[src/rtl/button_stepper.sv]
// -----------------------------------------------------------------------------
// button_stepper
//   Conditions the raw push-button that feeds the note sequencer. The pin goes
//   through a 2-FF synchronizer, then a debounce / auto-repeat FSM. The FSM
//   emits single-cycle step pulses in the clk domain. The sequencer's select
//   counter advances one note per step_p.
//
// Parameters
//   DEBOUNCE_CYC   cycles the raw level must persist before a change is accepted (>=2)
//   REPEAT_DELAY   hold time after an accepted press before the first repeat
//   REPEAT_PERIOD  hold time between later repeats
//   ACTIVE_HIGH    1: btn_in high = pressed, 0: btn_in low = pressed
//
// Ports
//   clk        in   system clock
//   rst_n      in   asynchronous reset, active low
//   btn_in     in   raw asynchronous button pin
//   btn_state  out  debounced level, 1 = pressed
//   press_p    out  1-cycle pulse on an accepted press
//   repeat_p   out  1-cycle pulse on each auto-repeat
//   step_p     out  press_p | repeat_p
//   release_p  out  1-cycle pulse on an accepted release (optional, see below)
//
// Build option
//   BUTTON_STEPPER_RELEASE_PULSE_EN
//     When defined, release_p pulses when a release is accepted.
//     When undefined, release_p is tied to 0.
// -----------------------------------------------------------------------------
module button_stepper #(
   parameter int DEBOUNCE_CYC  = 240000,
   parameter int REPEAT_DELAY  = 6000000,
   parameter int REPEAT_PERIOD = 3000000,
   parameter bit ACTIVE_HIGH   = 1'b1
) (
   input  logic clk,
   input  logic rst_n,
   input  logic btn_in,
   output logic btn_state,
   output logic press_p,
   output logic repeat_p,
   output logic step_p,
   output logic release_p
);

   localparam int MAX_AB  = (DEBOUNCE_CYC > REPEAT_DELAY) ? DEBOUNCE_CYC : REPEAT_DELAY;
   localparam int MAX_CYC = (MAX_AB > REPEAT_PERIOD) ? MAX_AB : REPEAT_PERIOD;
   localparam int CW      = $clog2(MAX_CYC) + 1;

   // The debounce compare ends DEB_TC + 1 cycles after entry. Together with
   // the IDLE entry edge, this gives DEBOUNCE_CYC+2 edges of pin-to-pulse
   // latency. The repeat states count one extra cycle so repeats are spaced
   // REPEAT_DELAY+1 / REPEAT_PERIOD+1 edges apart.
   localparam logic [CW-1:0] DEB_TC    = CW'(DEBOUNCE_CYC - 1);
   localparam logic [CW-1:0] DELAY_TC  = CW'(REPEAT_DELAY);
   localparam logic [CW-1:0] PERIOD_TC = CW'(REPEAT_PERIOD);

   typedef enum logic [2:0] {
      IDLE,
      DEB_PRESS,
      HELD_DELAY,
      HELD_REPEAT,
      DEB_RELEASE
   } state_t;

   state_t        state, state_nxt;
   logic [CW-1:0] cnt, cnt_nxt;
   logic          s1, s2;
   logic          raw;
   logic          btn_state_nxt, press_nxt, repeat_nxt;

   assign raw = ACTIVE_HIGH ? s2 : ~s2;

   // State register, synchronizer and registered outputs
   always_ff @(posedge clk or negedge rst_n) begin
      if (!rst_n) begin
         s1        <= 1'b0;
         s2        <= 1'b0;
         state     <= IDLE;
         cnt       <= '0;
         btn_state <= 1'b0;
         press_p   <= 1'b0;
         repeat_p  <= 1'b0;
         step_p    <= 1'b0;
      end else begin
         s1        <= btn_in;
         s2        <= s1;
         state     <= state_nxt;
         cnt       <= cnt_nxt;
         btn_state <= btn_state_nxt;
         press_p   <= press_nxt;
         repeat_p  <= repeat_nxt;
         step_p    <= press_nxt | repeat_nxt;
      end
   end

   // Next-state and counter
   always_comb begin
      state_nxt = state;
      cnt_nxt   = cnt;
      case (state)
         IDLE: begin
            if (raw) begin
               state_nxt = DEB_PRESS;
               cnt_nxt   = '0;
            end
         end
         DEB_PRESS: begin
            if (!raw) begin
               state_nxt = IDLE;
               cnt_nxt   = '0;
            end else if (cnt == DEB_TC) begin
               state_nxt = HELD_DELAY;
               cnt_nxt   = '0;
            end else begin
               cnt_nxt = cnt + CW'(1);
            end
         end
         HELD_DELAY: begin
            if (!raw) begin
               state_nxt = DEB_RELEASE;
               cnt_nxt   = '0;
            end else if (cnt == DELAY_TC) begin
               state_nxt = HELD_REPEAT;
               cnt_nxt   = '0;
            end else begin
               cnt_nxt = cnt + CW'(1);
            end
         end
         HELD_REPEAT: begin
            if (!raw) begin
               state_nxt = DEB_RELEASE;
               cnt_nxt   = '0;
            end else if (cnt == PERIOD_TC) begin
               cnt_nxt = '0;
            end else begin
               cnt_nxt = cnt + CW'(1);
            end
         end
         DEB_RELEASE: begin
            // A bounce back to pressed is not a new press. It only restarts
            // the repeat delay.
            if (raw) begin
               state_nxt = HELD_DELAY;
               cnt_nxt   = '0;
            end else if (cnt == DEB_TC) begin
               state_nxt = IDLE;
               cnt_nxt   = '0;
            end else begin
               cnt_nxt = cnt + CW'(1);
            end
         end
         default: begin
            state_nxt = IDLE;
            cnt_nxt   = '0;
         end
      endcase
   end

   // Output decode. These values are registered on the same edge as the
   // transition that produces them.
   always_comb begin
      press_nxt     = (state == DEB_PRESS) && (state_nxt == HELD_DELAY);
      repeat_nxt    = ((state == HELD_DELAY) && (state_nxt == HELD_REPEAT)) ||
                      ((state == HELD_REPEAT) && raw && (cnt == PERIOD_TC));
      // The debounced level stays pressed while a release is still being
      // debounced.
      btn_state_nxt = (state_nxt == HELD_DELAY) || (state_nxt == HELD_REPEAT) ||
                      (state_nxt == DEB_RELEASE);
   end

`ifdef BUTTON_STEPPER_RELEASE_PULSE_EN
   logic release_nxt;

   always_comb begin
      release_nxt = (state == DEB_RELEASE) && (state_nxt == IDLE);
   end

   always_ff @(posedge clk or negedge rst_n) begin
      if (!rst_n) begin
         release_p <= 1'b0;
      end else begin
         release_p <= release_nxt;
      end
   end
`else
   assign release_p = 1'b0;
`endif

endmodule

[config.mk]
export PLATFORM = asap7
export DESIGN_NAME = button_stepper
export DESIGN_NICKNAME = d
export VERILOG_FILES = /design/src/rtl/button_stepper.sv
export SDC_FILE = /design/constraint.sdc
export NUM_CORES = 1
export LEC_CHECK = 0
export ABC_AREA = 1
export BUFFER_PORTS_ARGS = -buffer_cell BUFx2_ASAP7_75t_R
export CAP_MARGIN = 5
export CORE_ASPECT_RATIO = 1.5
export CORE_MARGIN = 1
export CORE_UTILIZATION = 45
export CORNER = TC
export DETAILED_ROUTE_END_ITERATION = 7
export PLACE_DENSITY = 0.66
export SKIP_LAST_GASP = 1
export SYNTH_ARGS = -nofsm -noshare
export SYNTH_HDL_FRONTEND = slang
export SYNTH_SLANG_ARGS = --single-unit
[constraint.sdc]
# times in ps, capacitances in fF
create_clock -name clk -period 730 [get_ports clk]
set_input_delay 146 -clock clk [delete_from_list [all_inputs] [get_ports clk]]
set_output_delay 146 -clock clk [all_outputs]
set_load 10 [all_outputs]
==> flow_results.xml, run 1 <==
<?xml version="1.0" encoding="UTF-8"?>
<metrics>
  <group name="synthesis">
    <metric name="postSynth.asyncResetShare" unit="%">100.0</metric>
    <metric name="synth.yosys.seq_area_share" unit="%">35.24</metric>
    <metric name="synth_area_leaders" unit="">DFFASRHQNx1_ASAP7_75t_R, NOR2x1_ASAP7_75t_R, NAND2x1_ASAP7_75t_R, NOR2x2_ASAP7_75t_R, NAND3x1_ASAP7_75t_R</metric>
    <metric name="synthTopCellsByCount" unit="">NOR2x1_ASAP7_75t_R, INVx1_ASAP7_75t_R, DFFASRHQNx1_ASAP7_75t_R</metric>
    <metric name="synth_area_leader_cell" unit="">DFFASRHQNx1_ASAP7_75t_R</metric>
    <metric name="synth_top_area_share" unit="%">35.24</metric>
    <metric name="synthMostInstantiatedCell" unit="">NOR2x1_ASAP7_75t_R</metric>
    <metric name="synth-seq-cells" unit="">33</metric>
    <metric name="postSynthCellCount" unit="">261</metric>
    <metric name="postSynthAreaPerCell" unit="um2">0.1360</metric>
    <metric name="syn-cell-area" unit="um2">35.50</metric>
    <metric name="yosys_most_used_dff" unit="">DFFASRHQNx1_ASAP7_75t_R</metric>
    <metric name="synth.yosys.warnings" unit="">1</metric>
    <metric name="number_of_library_cell_types_mapped_by_synthesis" unit="">29</metric>
  </group>
  <group name="timing">
    <metric name="finClkSkew" unit="ps">5.546</metric>
    <metric name="maximum_clock_frequency" unit="MHz">2716</metric>
    <metric name="timing.hold.ws" unit="ps">48.66</metric>
    <metric name="grt_setup_unrepaired" unit="">false</metric>
    <metric name="timing.final.max_slew_violations" unit="">0</metric>
    <metric name="final_min_period_over_clock_period" unit="%">50.44</metric>
    <metric name="layout_min_cycle_time" unit="ps">368.2</metric>
    <metric name="finalSetupViolCount" unit="">0</metric>
    <metric name="setup-tns-final" unit="ps">0</metric>
    <metric name="worstMarginPinSlew" unit="ps">156.8</metric>
    <metric name="slew_headroom" unit="%">51.00</metric>
    <metric name="timing_hold_violations_final" unit="">0</metric>
  </group>
  <group name="clock_network">
    <metric name="post-cts-setup-buffers" unit="">0</metric>
    <metric name="ctsRootBufferMaster" unit="">BUFx2_ASAP7_75t_R</metric>
    <metric name="htree_num_levels" unit="">2</metric>
    <metric name="number_of_clock_sinks" unit="">33</metric>
    <metric name="tritoncts.num_buffers" unit="">5</metric>
    <metric name="clk-insertion-delay-late" unit="ps">53</metric>
    <metric name="clock_buffer_depth" unit="">2</metric>
    <metric name="number_of_resized_instances_in_the_post_cts_repair_step" unit="">0</metric>
    <metric name="cts_hold_buf" unit="">0</metric>
    <metric name="clk_pin_slew" unit="ps">33</metric>
    <metric name="cts_tree" unit="">built</metric>
  </group>
  <group name="pwr">
    <metric name="power-per-cell-area" unit="nW/um2">2066</metric>
    <metric name="vdd_drop_max" unit="V">0.0009909</metric>
    <metric name="cellLeakagePower" unit="nW">27.65</metric>
  </group>
  <group name="routing">
    <metric name="firstDrtPassIters" unit="">2</metric>
    <metric name="route.detailed.wl_per_inst" unit="um">1.585</metric>
    <metric name="route.vias.total" unit="">2098</metric>
    <metric name="ant_nets" unit="">0</metric>
    <metric name="route.detailed.drc" unit="">0</metric>
    <metric name="via_per_inst" unit="">5.507</metric>
    <metric name="routed_wirelength" unit="um">604</metric>
    <metric name="number_of_drc_markers_in_iteration_0" unit="">30</metric>
  </group>
  <group name="place">
    <metric name="finalWeightedCongestion" unit="">0.5532</metric>
    <metric name="dpl_cell_area" unit="um2">38.99</metric>
    <metric name="hpwl" unit="um">496.3</metric>
    <metric name="total_of_buffers_placed_on_input_and_output_ports" unit="">6</metric>
  </group>
  <group name="grt">
    <metric name="grt.m4_usage" unit="%">1.430</metric>
    <metric name="grt_start_max_net_pins" unit="">34</metric>
    <metric name="grt_usage" unit="%">6.701</metric>
    <metric name="overflow" unit="">0</metric>
    <metric name="first_pass_grt_wire_length" unit="um">1002</metric>
    <metric name="gr-max-usage-layer" unit="">M3</metric>
    <metric name="grt_util_m2" unit="%">11.61</metric>
    <metric name="grt_pass1_vias" unit="">2125</metric>
    <metric name="grt_util_m3" unit="%">16.98</metric>
  </group>
  <group name="critical_path">
    <metric name="crit_path_start_kind" unit="">flop</metric>
    <metric name="cp.arrival" unit="ps">405</metric>
    <metric name="worst_setup_path_end_kind" unit="">flop</metric>
    <metric name="critical_path_required" unit="ps">767</metric>
    <metric name="critPathLaunch" unit="">cnt[20]</metric>
    <metric name="timing.critical_path.fanout_max" unit="">19</metric>
    <metric name="criticalPathCategory" unit="">reg -&gt; reg</metric>
    <metric name="reg2reg_from" unit="">cnt[20]</metric>
  </group>
  <group name="run">
    <metric name="maxCapViolations" unit="">0</metric>
  </group>
  <group name="floorplanning">
    <metric name="i_o_pins" unit="">8</metric>
    <metric name="fp-row-count" unit="">39</metric>
    <metric name="floorplan.initialDensity" unit="%">46.94</metric>
    <metric name="die_w" unit="um">9.252</metric>
    <metric name="die-area" unit="um2">119.1</metric>
    <metric name="chipHeight" unit="um">12.88</metric>
    <metric name="core_outline_area" unit="um2">75.63</metric>
  </group>
  <group name="status">
    <metric name="outcome" unit="">completed</metric>
  </group>
  <group name="final_layout">
    <metric name="syn_to_final_growth" unit="%">12.40</metric>
    <metric name="post-route-cell-area" unit="um2">39.91</metric>
    <metric name="final_net_count" unit="">305</metric>
    <metric name="n_antenna_cell" unit="">0</metric>
    <metric name="share_of_cells_above_drive_strength_1" unit="%">24.09</metric>
  </group>
  <group name="hold_path">
    <metric name="worst_hold_path_type" unit="">reg -&gt; reg</metric>
    <metric name="hold_path.startpoint" unit="">s1</metric>
  </group>
</metrics>
-- final timing paths --
| kind | endpoint | slack (ps) | cells past startpoint |
|---|---|---|---|
| max | cnt[20] | 362 | 9 |
| min | raw | 49 | 1 |
| max reg2reg | cnt[20] | 362 | 9 |
| min reg2reg | raw | 49 | 1 |
| max in group asynchronous | cnt[0] | 579 | 1 |
| min in group asynchronous | cnt[23] | 113 | 1 |
-- through the flow --
step / util, % / total power (W) / instances / setup WS, ps
after floorplan: - / 0.00004270 / 293 / 416.2
after global placement: 51.55 / 0.00004351 / 373 / 374.8
after detailed placement: 51.55 / 0.00004353 / 373 / 373.7
after CTS: 52.77 / 0.00008326 / 381 / 365.6
after global routing: 52.77 / 0.00008540 / 381 / 350.2
final: 52.77 / 0.00008245 / 381 / 361.8
-- per-layer routing --
metal  wire (um)  share of wire, %
M6             0                 0
M5            12               2.0
M4            19               3.1
M2           202                33
M3           369                61
M7             0                 0
-- layout make-up --
| cell class | instances | area [um2] |
|---|---|---|
| Timing Repair Buffer | 6 | 0.4374 |
| Tap cell | 78 | 2.274 |
| Multi-Input combinational cell | 180 | 20.30 |
| Sequential cell | 33 | 12.51 |
| Inverter | 42 | 1.983 |
| Tie cell | 34 | 1.487 |
| Fill cell | 433 | 35.72 |
| Clock buffer | 8 | 0.9185 |
-- power by group --
group | internal, W | switching, W | total, W | leakage [nW]
Sequential | 0.0000308 | 0.00000106 | 0.0000318 | 4.75
Clock | 0.0000218 | 0.0000182 | 0.0000400 | 1.13
Combinational | 0.00000235 | 0.00000825 | 0.0000106 | 21.8
-- flip-flops by register name (all words and copies together) (netlist names) --
| signal | count |
|---|---|
| state | 3 |
| step_p | 1 |
| repeat_p | 1 |
| s1 | 1 |
| raw | 1 |
| btn_state | 1 |
| press_p | 1 |
| cnt | 24 |
-- kinds of logic (layout without fill, tap and decap cells) --
kind of cell / after synthesis / in the layout / synth area share (%)
AOI/OAI and AO/OA: 28 / 28 / 8.255
xor gates and xnor gates: 13 / 13 / 5.873
buffers and inverters: 46 / 56 / 7.351
DFF: 33 / 33 / 35.24
other: 2 / 34 / 0.2464
and+or+nand+nor: 139 / 139 / 43.04
-- layout by cell type, fill, tap and decap left out, drive strengths merged, types with 8 or more instances in the layout --
cell and count:
NOR2 55, INV 42, NAND2 38, DFFASRHQN 33, TIEHI 33, NAND3 14, BUF 14, AND3 12
XOR2 10, AO21 9, OAI21 8
-- worst max-delay path: stages (launching register included) --
cell                     delay, ps
DFFASRHQNx1_ASAP7_75t_R         96
NAND2x2_ASAP7_75t_R             28
NOR2x1_ASAP7_75t_R              17
NAND2x1_ASAP7_75t_R             16
NOR2x1_ASAP7_75t_R              13
NAND2x1_ASAP7_75t_R             20
NAND2x1_ASAP7_75t_R             14
AOI21x1_ASAP7_75t_R             29
NOR2x2_ASAP7_75t_R              72
AOI21x1_ASAP7_75t_R             31
Note: power is estimated with default switching activity, not from simulation.
==> run 2: changes to the inputs <==
==> constraint.sdc (replaced) <==
# times in ps, capacitances in fF
create_clock -name clk -period 340 [get_ports clk]
set_input_delay 68 -clock clk [delete_from_list [all_inputs] [get_ports clk]]
set_output_delay 68 -clock clk [all_outputs]
set_load 10 [all_outputs]
==> flow_results.xml, run 2 (synthesized netlist as in run 1, its figures left out) <==
<?xml version="1.0" encoding="UTF-8"?>
<metrics>
  <group name="timing">
    <metric name="setup-tns-final" unit="ps">0</metric>
    <metric name="finClkSkew" unit="ps">4.759</metric>
    <metric name="finalSetupViolCount" unit="">0</metric>
    <metric name="maximum_clock_frequency" unit="MHz">3090</metric>
    <metric name="grt_setup_unrepaired" unit="">false</metric>
    <metric name="final_min_period_over_clock_period" unit="%">95.18</metric>
    <metric name="worstMarginPinSlew" unit="ps">147.4</metric>
    <metric name="slew_headroom" unit="%">53.95</metric>
    <metric name="layout_min_cycle_time" unit="ps">323.6</metric>
    <metric name="timing.final.max_slew_violations" unit="">0</metric>
    <metric name="timing_hold_violations_final" unit="">0</metric>
  </group>
  <group name="hold_path">
    <metric name="min_path_cells" unit="">1</metric>
    <metric name="worst_hold_path_type" unit="">in -&gt; reg</metric>
    <metric name="worstHoldEndpoint" unit="">s1</metric>
    <metric name="hold_path.startpoint" unit="">btn_in</metric>
  </group>
  <group name="clock_network">
    <metric name="number_of_resized_instances_in_the_post_cts_repair_step" unit="">0</metric>
    <metric name="htree_num_levels" unit="">2</metric>
    <metric name="tritoncts.num_buffers" unit="">5</metric>
    <metric name="number_of_clock_sinks" unit="">33</metric>
    <metric name="clock_buffer_depth" unit="">2</metric>
    <metric name="ctsRootBufferMaster" unit="">BUFx2_ASAP7_75t_R</metric>
    <metric name="cts_hold_buf" unit="">0</metric>
    <metric name="clk-insertion-delay-late" unit="ps">51</metric>
    <metric name="post-cts-setup-buffers" unit="">0</metric>
    <metric name="cts_tree" unit="">built</metric>
    <metric name="clk_pin_slew" unit="ps">29</metric>
  </group>
  <group name="critical_path">
    <metric name="critical_path_required" unit="ps">373</metric>
    <metric name="ff2ff_setup_slack" unit="ps">16</metric>
    <metric name="crit_path_start_kind" unit="">flop</metric>
    <metric name="criticalPathCategory" unit="">reg -&gt; reg</metric>
    <metric name="crit_path_cell_trace" unit="">NOR2x2 &gt; NAND2x1 &gt; NOR3x2 &gt; NAND2x1 &gt; NAND2x1 &gt; AOI21x1 &gt; NOR2x2 &gt; BUFx6f &gt; AOI21x1</metric>
    <metric name="critical-path-top-delay-family" unit="">simple AND/OR/NAND/NOR gates</metric>
    <metric name="timing.critical_path.fanout_max" unit="">14</metric>
    <metric name="cp_max_stage_cell" unit="">DFFASRHQNx1_ASAP7_75t_R</metric>
    <metric name="critical_path_buf_inv_count" unit="">1</metric>
    <metric name="critPathLaunch" unit="">cnt[1]</metric>
    <metric name="critical_path.most_common_cell" unit="">NAND2x1_ASAP7_75t_R</metric>
    <metric name="crit-reg2reg-capture" unit="">cnt[23]</metric>
    <metric name="cp.arrival" unit="ps">357</metric>
    <metric name="r2r_cells" unit="">9</metric>
    <metric name="cpPeakStageDelay" unit="ps">80</metric>
    <metric name="worst_setup_path_end_kind" unit="">flop</metric>
    <metric name="reg2reg_from" unit="">cnt[1]</metric>
  </group>
  <group name="pwr">
    <metric name="power-per-cell-area" unit="nW/um2">3941</metric>
    <metric name="cellLeakagePower" unit="nW">27.73</metric>
    <metric name="vdd_drop_max" unit="V">0.001708</metric>
  </group>
  <group name="routing">
    <metric name="ant_nets" unit="">0</metric>
    <metric name="route.detailed.drc" unit="">0</metric>
    <metric name="route.vias.total" unit="">2083</metric>
    <metric name="via_per_inst" unit="">5.424</metric>
    <metric name="number_of_drc_markers_in_iteration_0" unit="">10</metric>
    <metric name="firstDrtPassIters" unit="">3</metric>
    <metric name="routed_wirelength" unit="um">606</metric>
    <metric name="route.detailed.wl_per_inst" unit="um">1.578</metric>
  </group>
  <group name="grt">
    <metric name="grt_usage" unit="%">6.821</metric>
    <metric name="gr-max-usage-layer" unit="">M3</metric>
    <metric name="grt_util_m2" unit="%">12.49</metric>
    <metric name="first_pass_grt_wire_length" unit="um">1008</metric>
    <metric name="overflow" unit="">0</metric>
    <metric name="grt_pass1_vias" unit="">2068</metric>
    <metric name="grt.m4_usage" unit="%">1.464</metric>
    <metric name="grt_start_max_net_pins" unit="">34</metric>
    <metric name="grt_util_m3" unit="%">16.67</metric>
  </group>
  <group name="final_layout">
    <metric name="post-route-cell-area" unit="um2">40.01</metric>
    <metric name="share_of_cells_above_drive_strength_1" unit="%">24.84</metric>
    <metric name="fillCellCount" unit="">436</metric>
    <metric name="final_net_count" unit="">309</metric>
    <metric name="layout_commonest_cell" unit="">NOR2x1_ASAP7_75t_R</metric>
    <metric name="registers_with_the_highest_flip_flop_counts" unit="">cnt: 24 flops, state: 3 flops</metric>
    <metric name="largest_register_ffs" unit="">24</metric>
    <metric name="area_taken_by_multi_input_logic_gates" unit="um2">20.30</metric>
    <metric name="utilization" unit="%">52.90</metric>
    <metric name="final-instance-count-excl-fill" unit="">384</metric>
    <metric name="highest_count_cells_in_the_layout_ignoring_fill_and_taps" unit="">NOR2x1_ASAP7_75t_R, INVx1_ASAP7_75t_R, DFFASRHQNx1_ASAP7_75t_R, TIEHIx1_ASAP7_75t_R, NAND2x1_ASAP7_75t_R</metric>
    <metric name="syn_to_final_growth" unit="%">12.69</metric>
    <metric name="n_antenna_cell" unit="">0</metric>
    <metric name="max_flop_register" unit="">cnt</metric>
    <metric name="final-seq-area" unit="um2">12.51</metric>
  </group>
  <group name="run">
    <metric name="maxCapViolations" unit="">0</metric>
  </group>
  <group name="floorplanning">
    <metric name="die-area" unit="um2">119.1</metric>
    <metric name="core_outline_area" unit="um2">75.63</metric>
    <metric name="die_w" unit="um">9.252</metric>
    <metric name="chipHeight" unit="um">12.88</metric>
    <metric name="floorplan.initialDensity" unit="%">46.94</metric>
    <metric name="fp-row-count" unit="">39</metric>
    <metric name="i_o_pins" unit="">8</metric>
  </group>
  <group name="status">
    <metric name="outcome" unit="">completed</metric>
  </group>
  <group name="place">
    <metric name="finalWeightedCongestion" unit="">0.5688</metric>
    <metric name="dpl_cell_area" unit="um2">39.40</metric>
    <metric name="total_of_buffers_placed_on_input_and_output_ports" unit="">6</metric>
    <metric name="hpwl" unit="um">498</metric>
    <metric name="numPlacedInstances" unit="">377</metric>
  </group>
</metrics>
## run 2: cell count changes in the layout (fill, tap and decap cells not counted), sizes merged
cell / previous run / this run
BUF: 14 / 17
## run 2: layer usage
layer	wire, um	vias to the layer above
M7	0	-
M6	0	0
M5	12	0
M4	25	12
M3	365	55
M2	202	1160
M1	-	856
## run 2: worst max-delay path by stage
stage | slack (ps) | cells past startpoint | end
after CTS | 17 | 8 | cnt[17]
after detailed placement | 17 | 9 | cnt[23]
after global routing | 2 | 9 | cnt[23]
final | 16 | 9 | cnt[23]
after global placement | 24 | 8 | cnt[17]
after floorplan | 26 | 11 | cnt[20]
## run 2: power by group
part | switching [W] | internal, W | total (W)
Clock | 0.0000362 | 0.0000276 | 0.0000638
Sequential | 0.00000164 | 0.0000662 | 0.0000678
Combinational | 0.0000192 | 0.00000684 | 0.0000260
Total | 0.0000570 | 0.000101 | 0.000158
## run 2: worst register-to-register path, stage delays in order (launching register included)
cell,delay (ps)
DFFASRHQNx1_ASAP7_75t_R,80
NOR2x2_ASAP7_75t_R,34
NAND2x1_ASAP7_75t_R,32
NOR3x2_ASAP7_75t_R,18
NAND2x1_ASAP7_75t_R,23
NAND2x1_ASAP7_75t_R,14
AOI21x1_ASAP7_75t_R,28
NOR2x2_ASAP7_75t_R,22
BUFx6f_ASAP7_75t_R,32
AOI21x1_ASAP7_75t_R,22
## run 2: final cells by class
cell class	count	share of cell area [%]
clock buffers	7	1.531
inverters	42	4.956
multi-input cells	180	50.73
flip-flops and latches	33	31.27
well taps	78	5.685
tie cells	34	3.717
repair buffers	10	2.114
## run 2: through the flow
step                      hold WS, ps   power (W)  setup slack, ps
after global routing            7.339   0.0001642            1.908
after global placement          46.71  0.00009613            23.68
final                           13.34   0.0001577            16.39
after floorplan                 46.63  0.00009166            26.16
after detailed placement        48.18  0.00009631            17.47
after CTS                       11.34   0.0001600            17.48
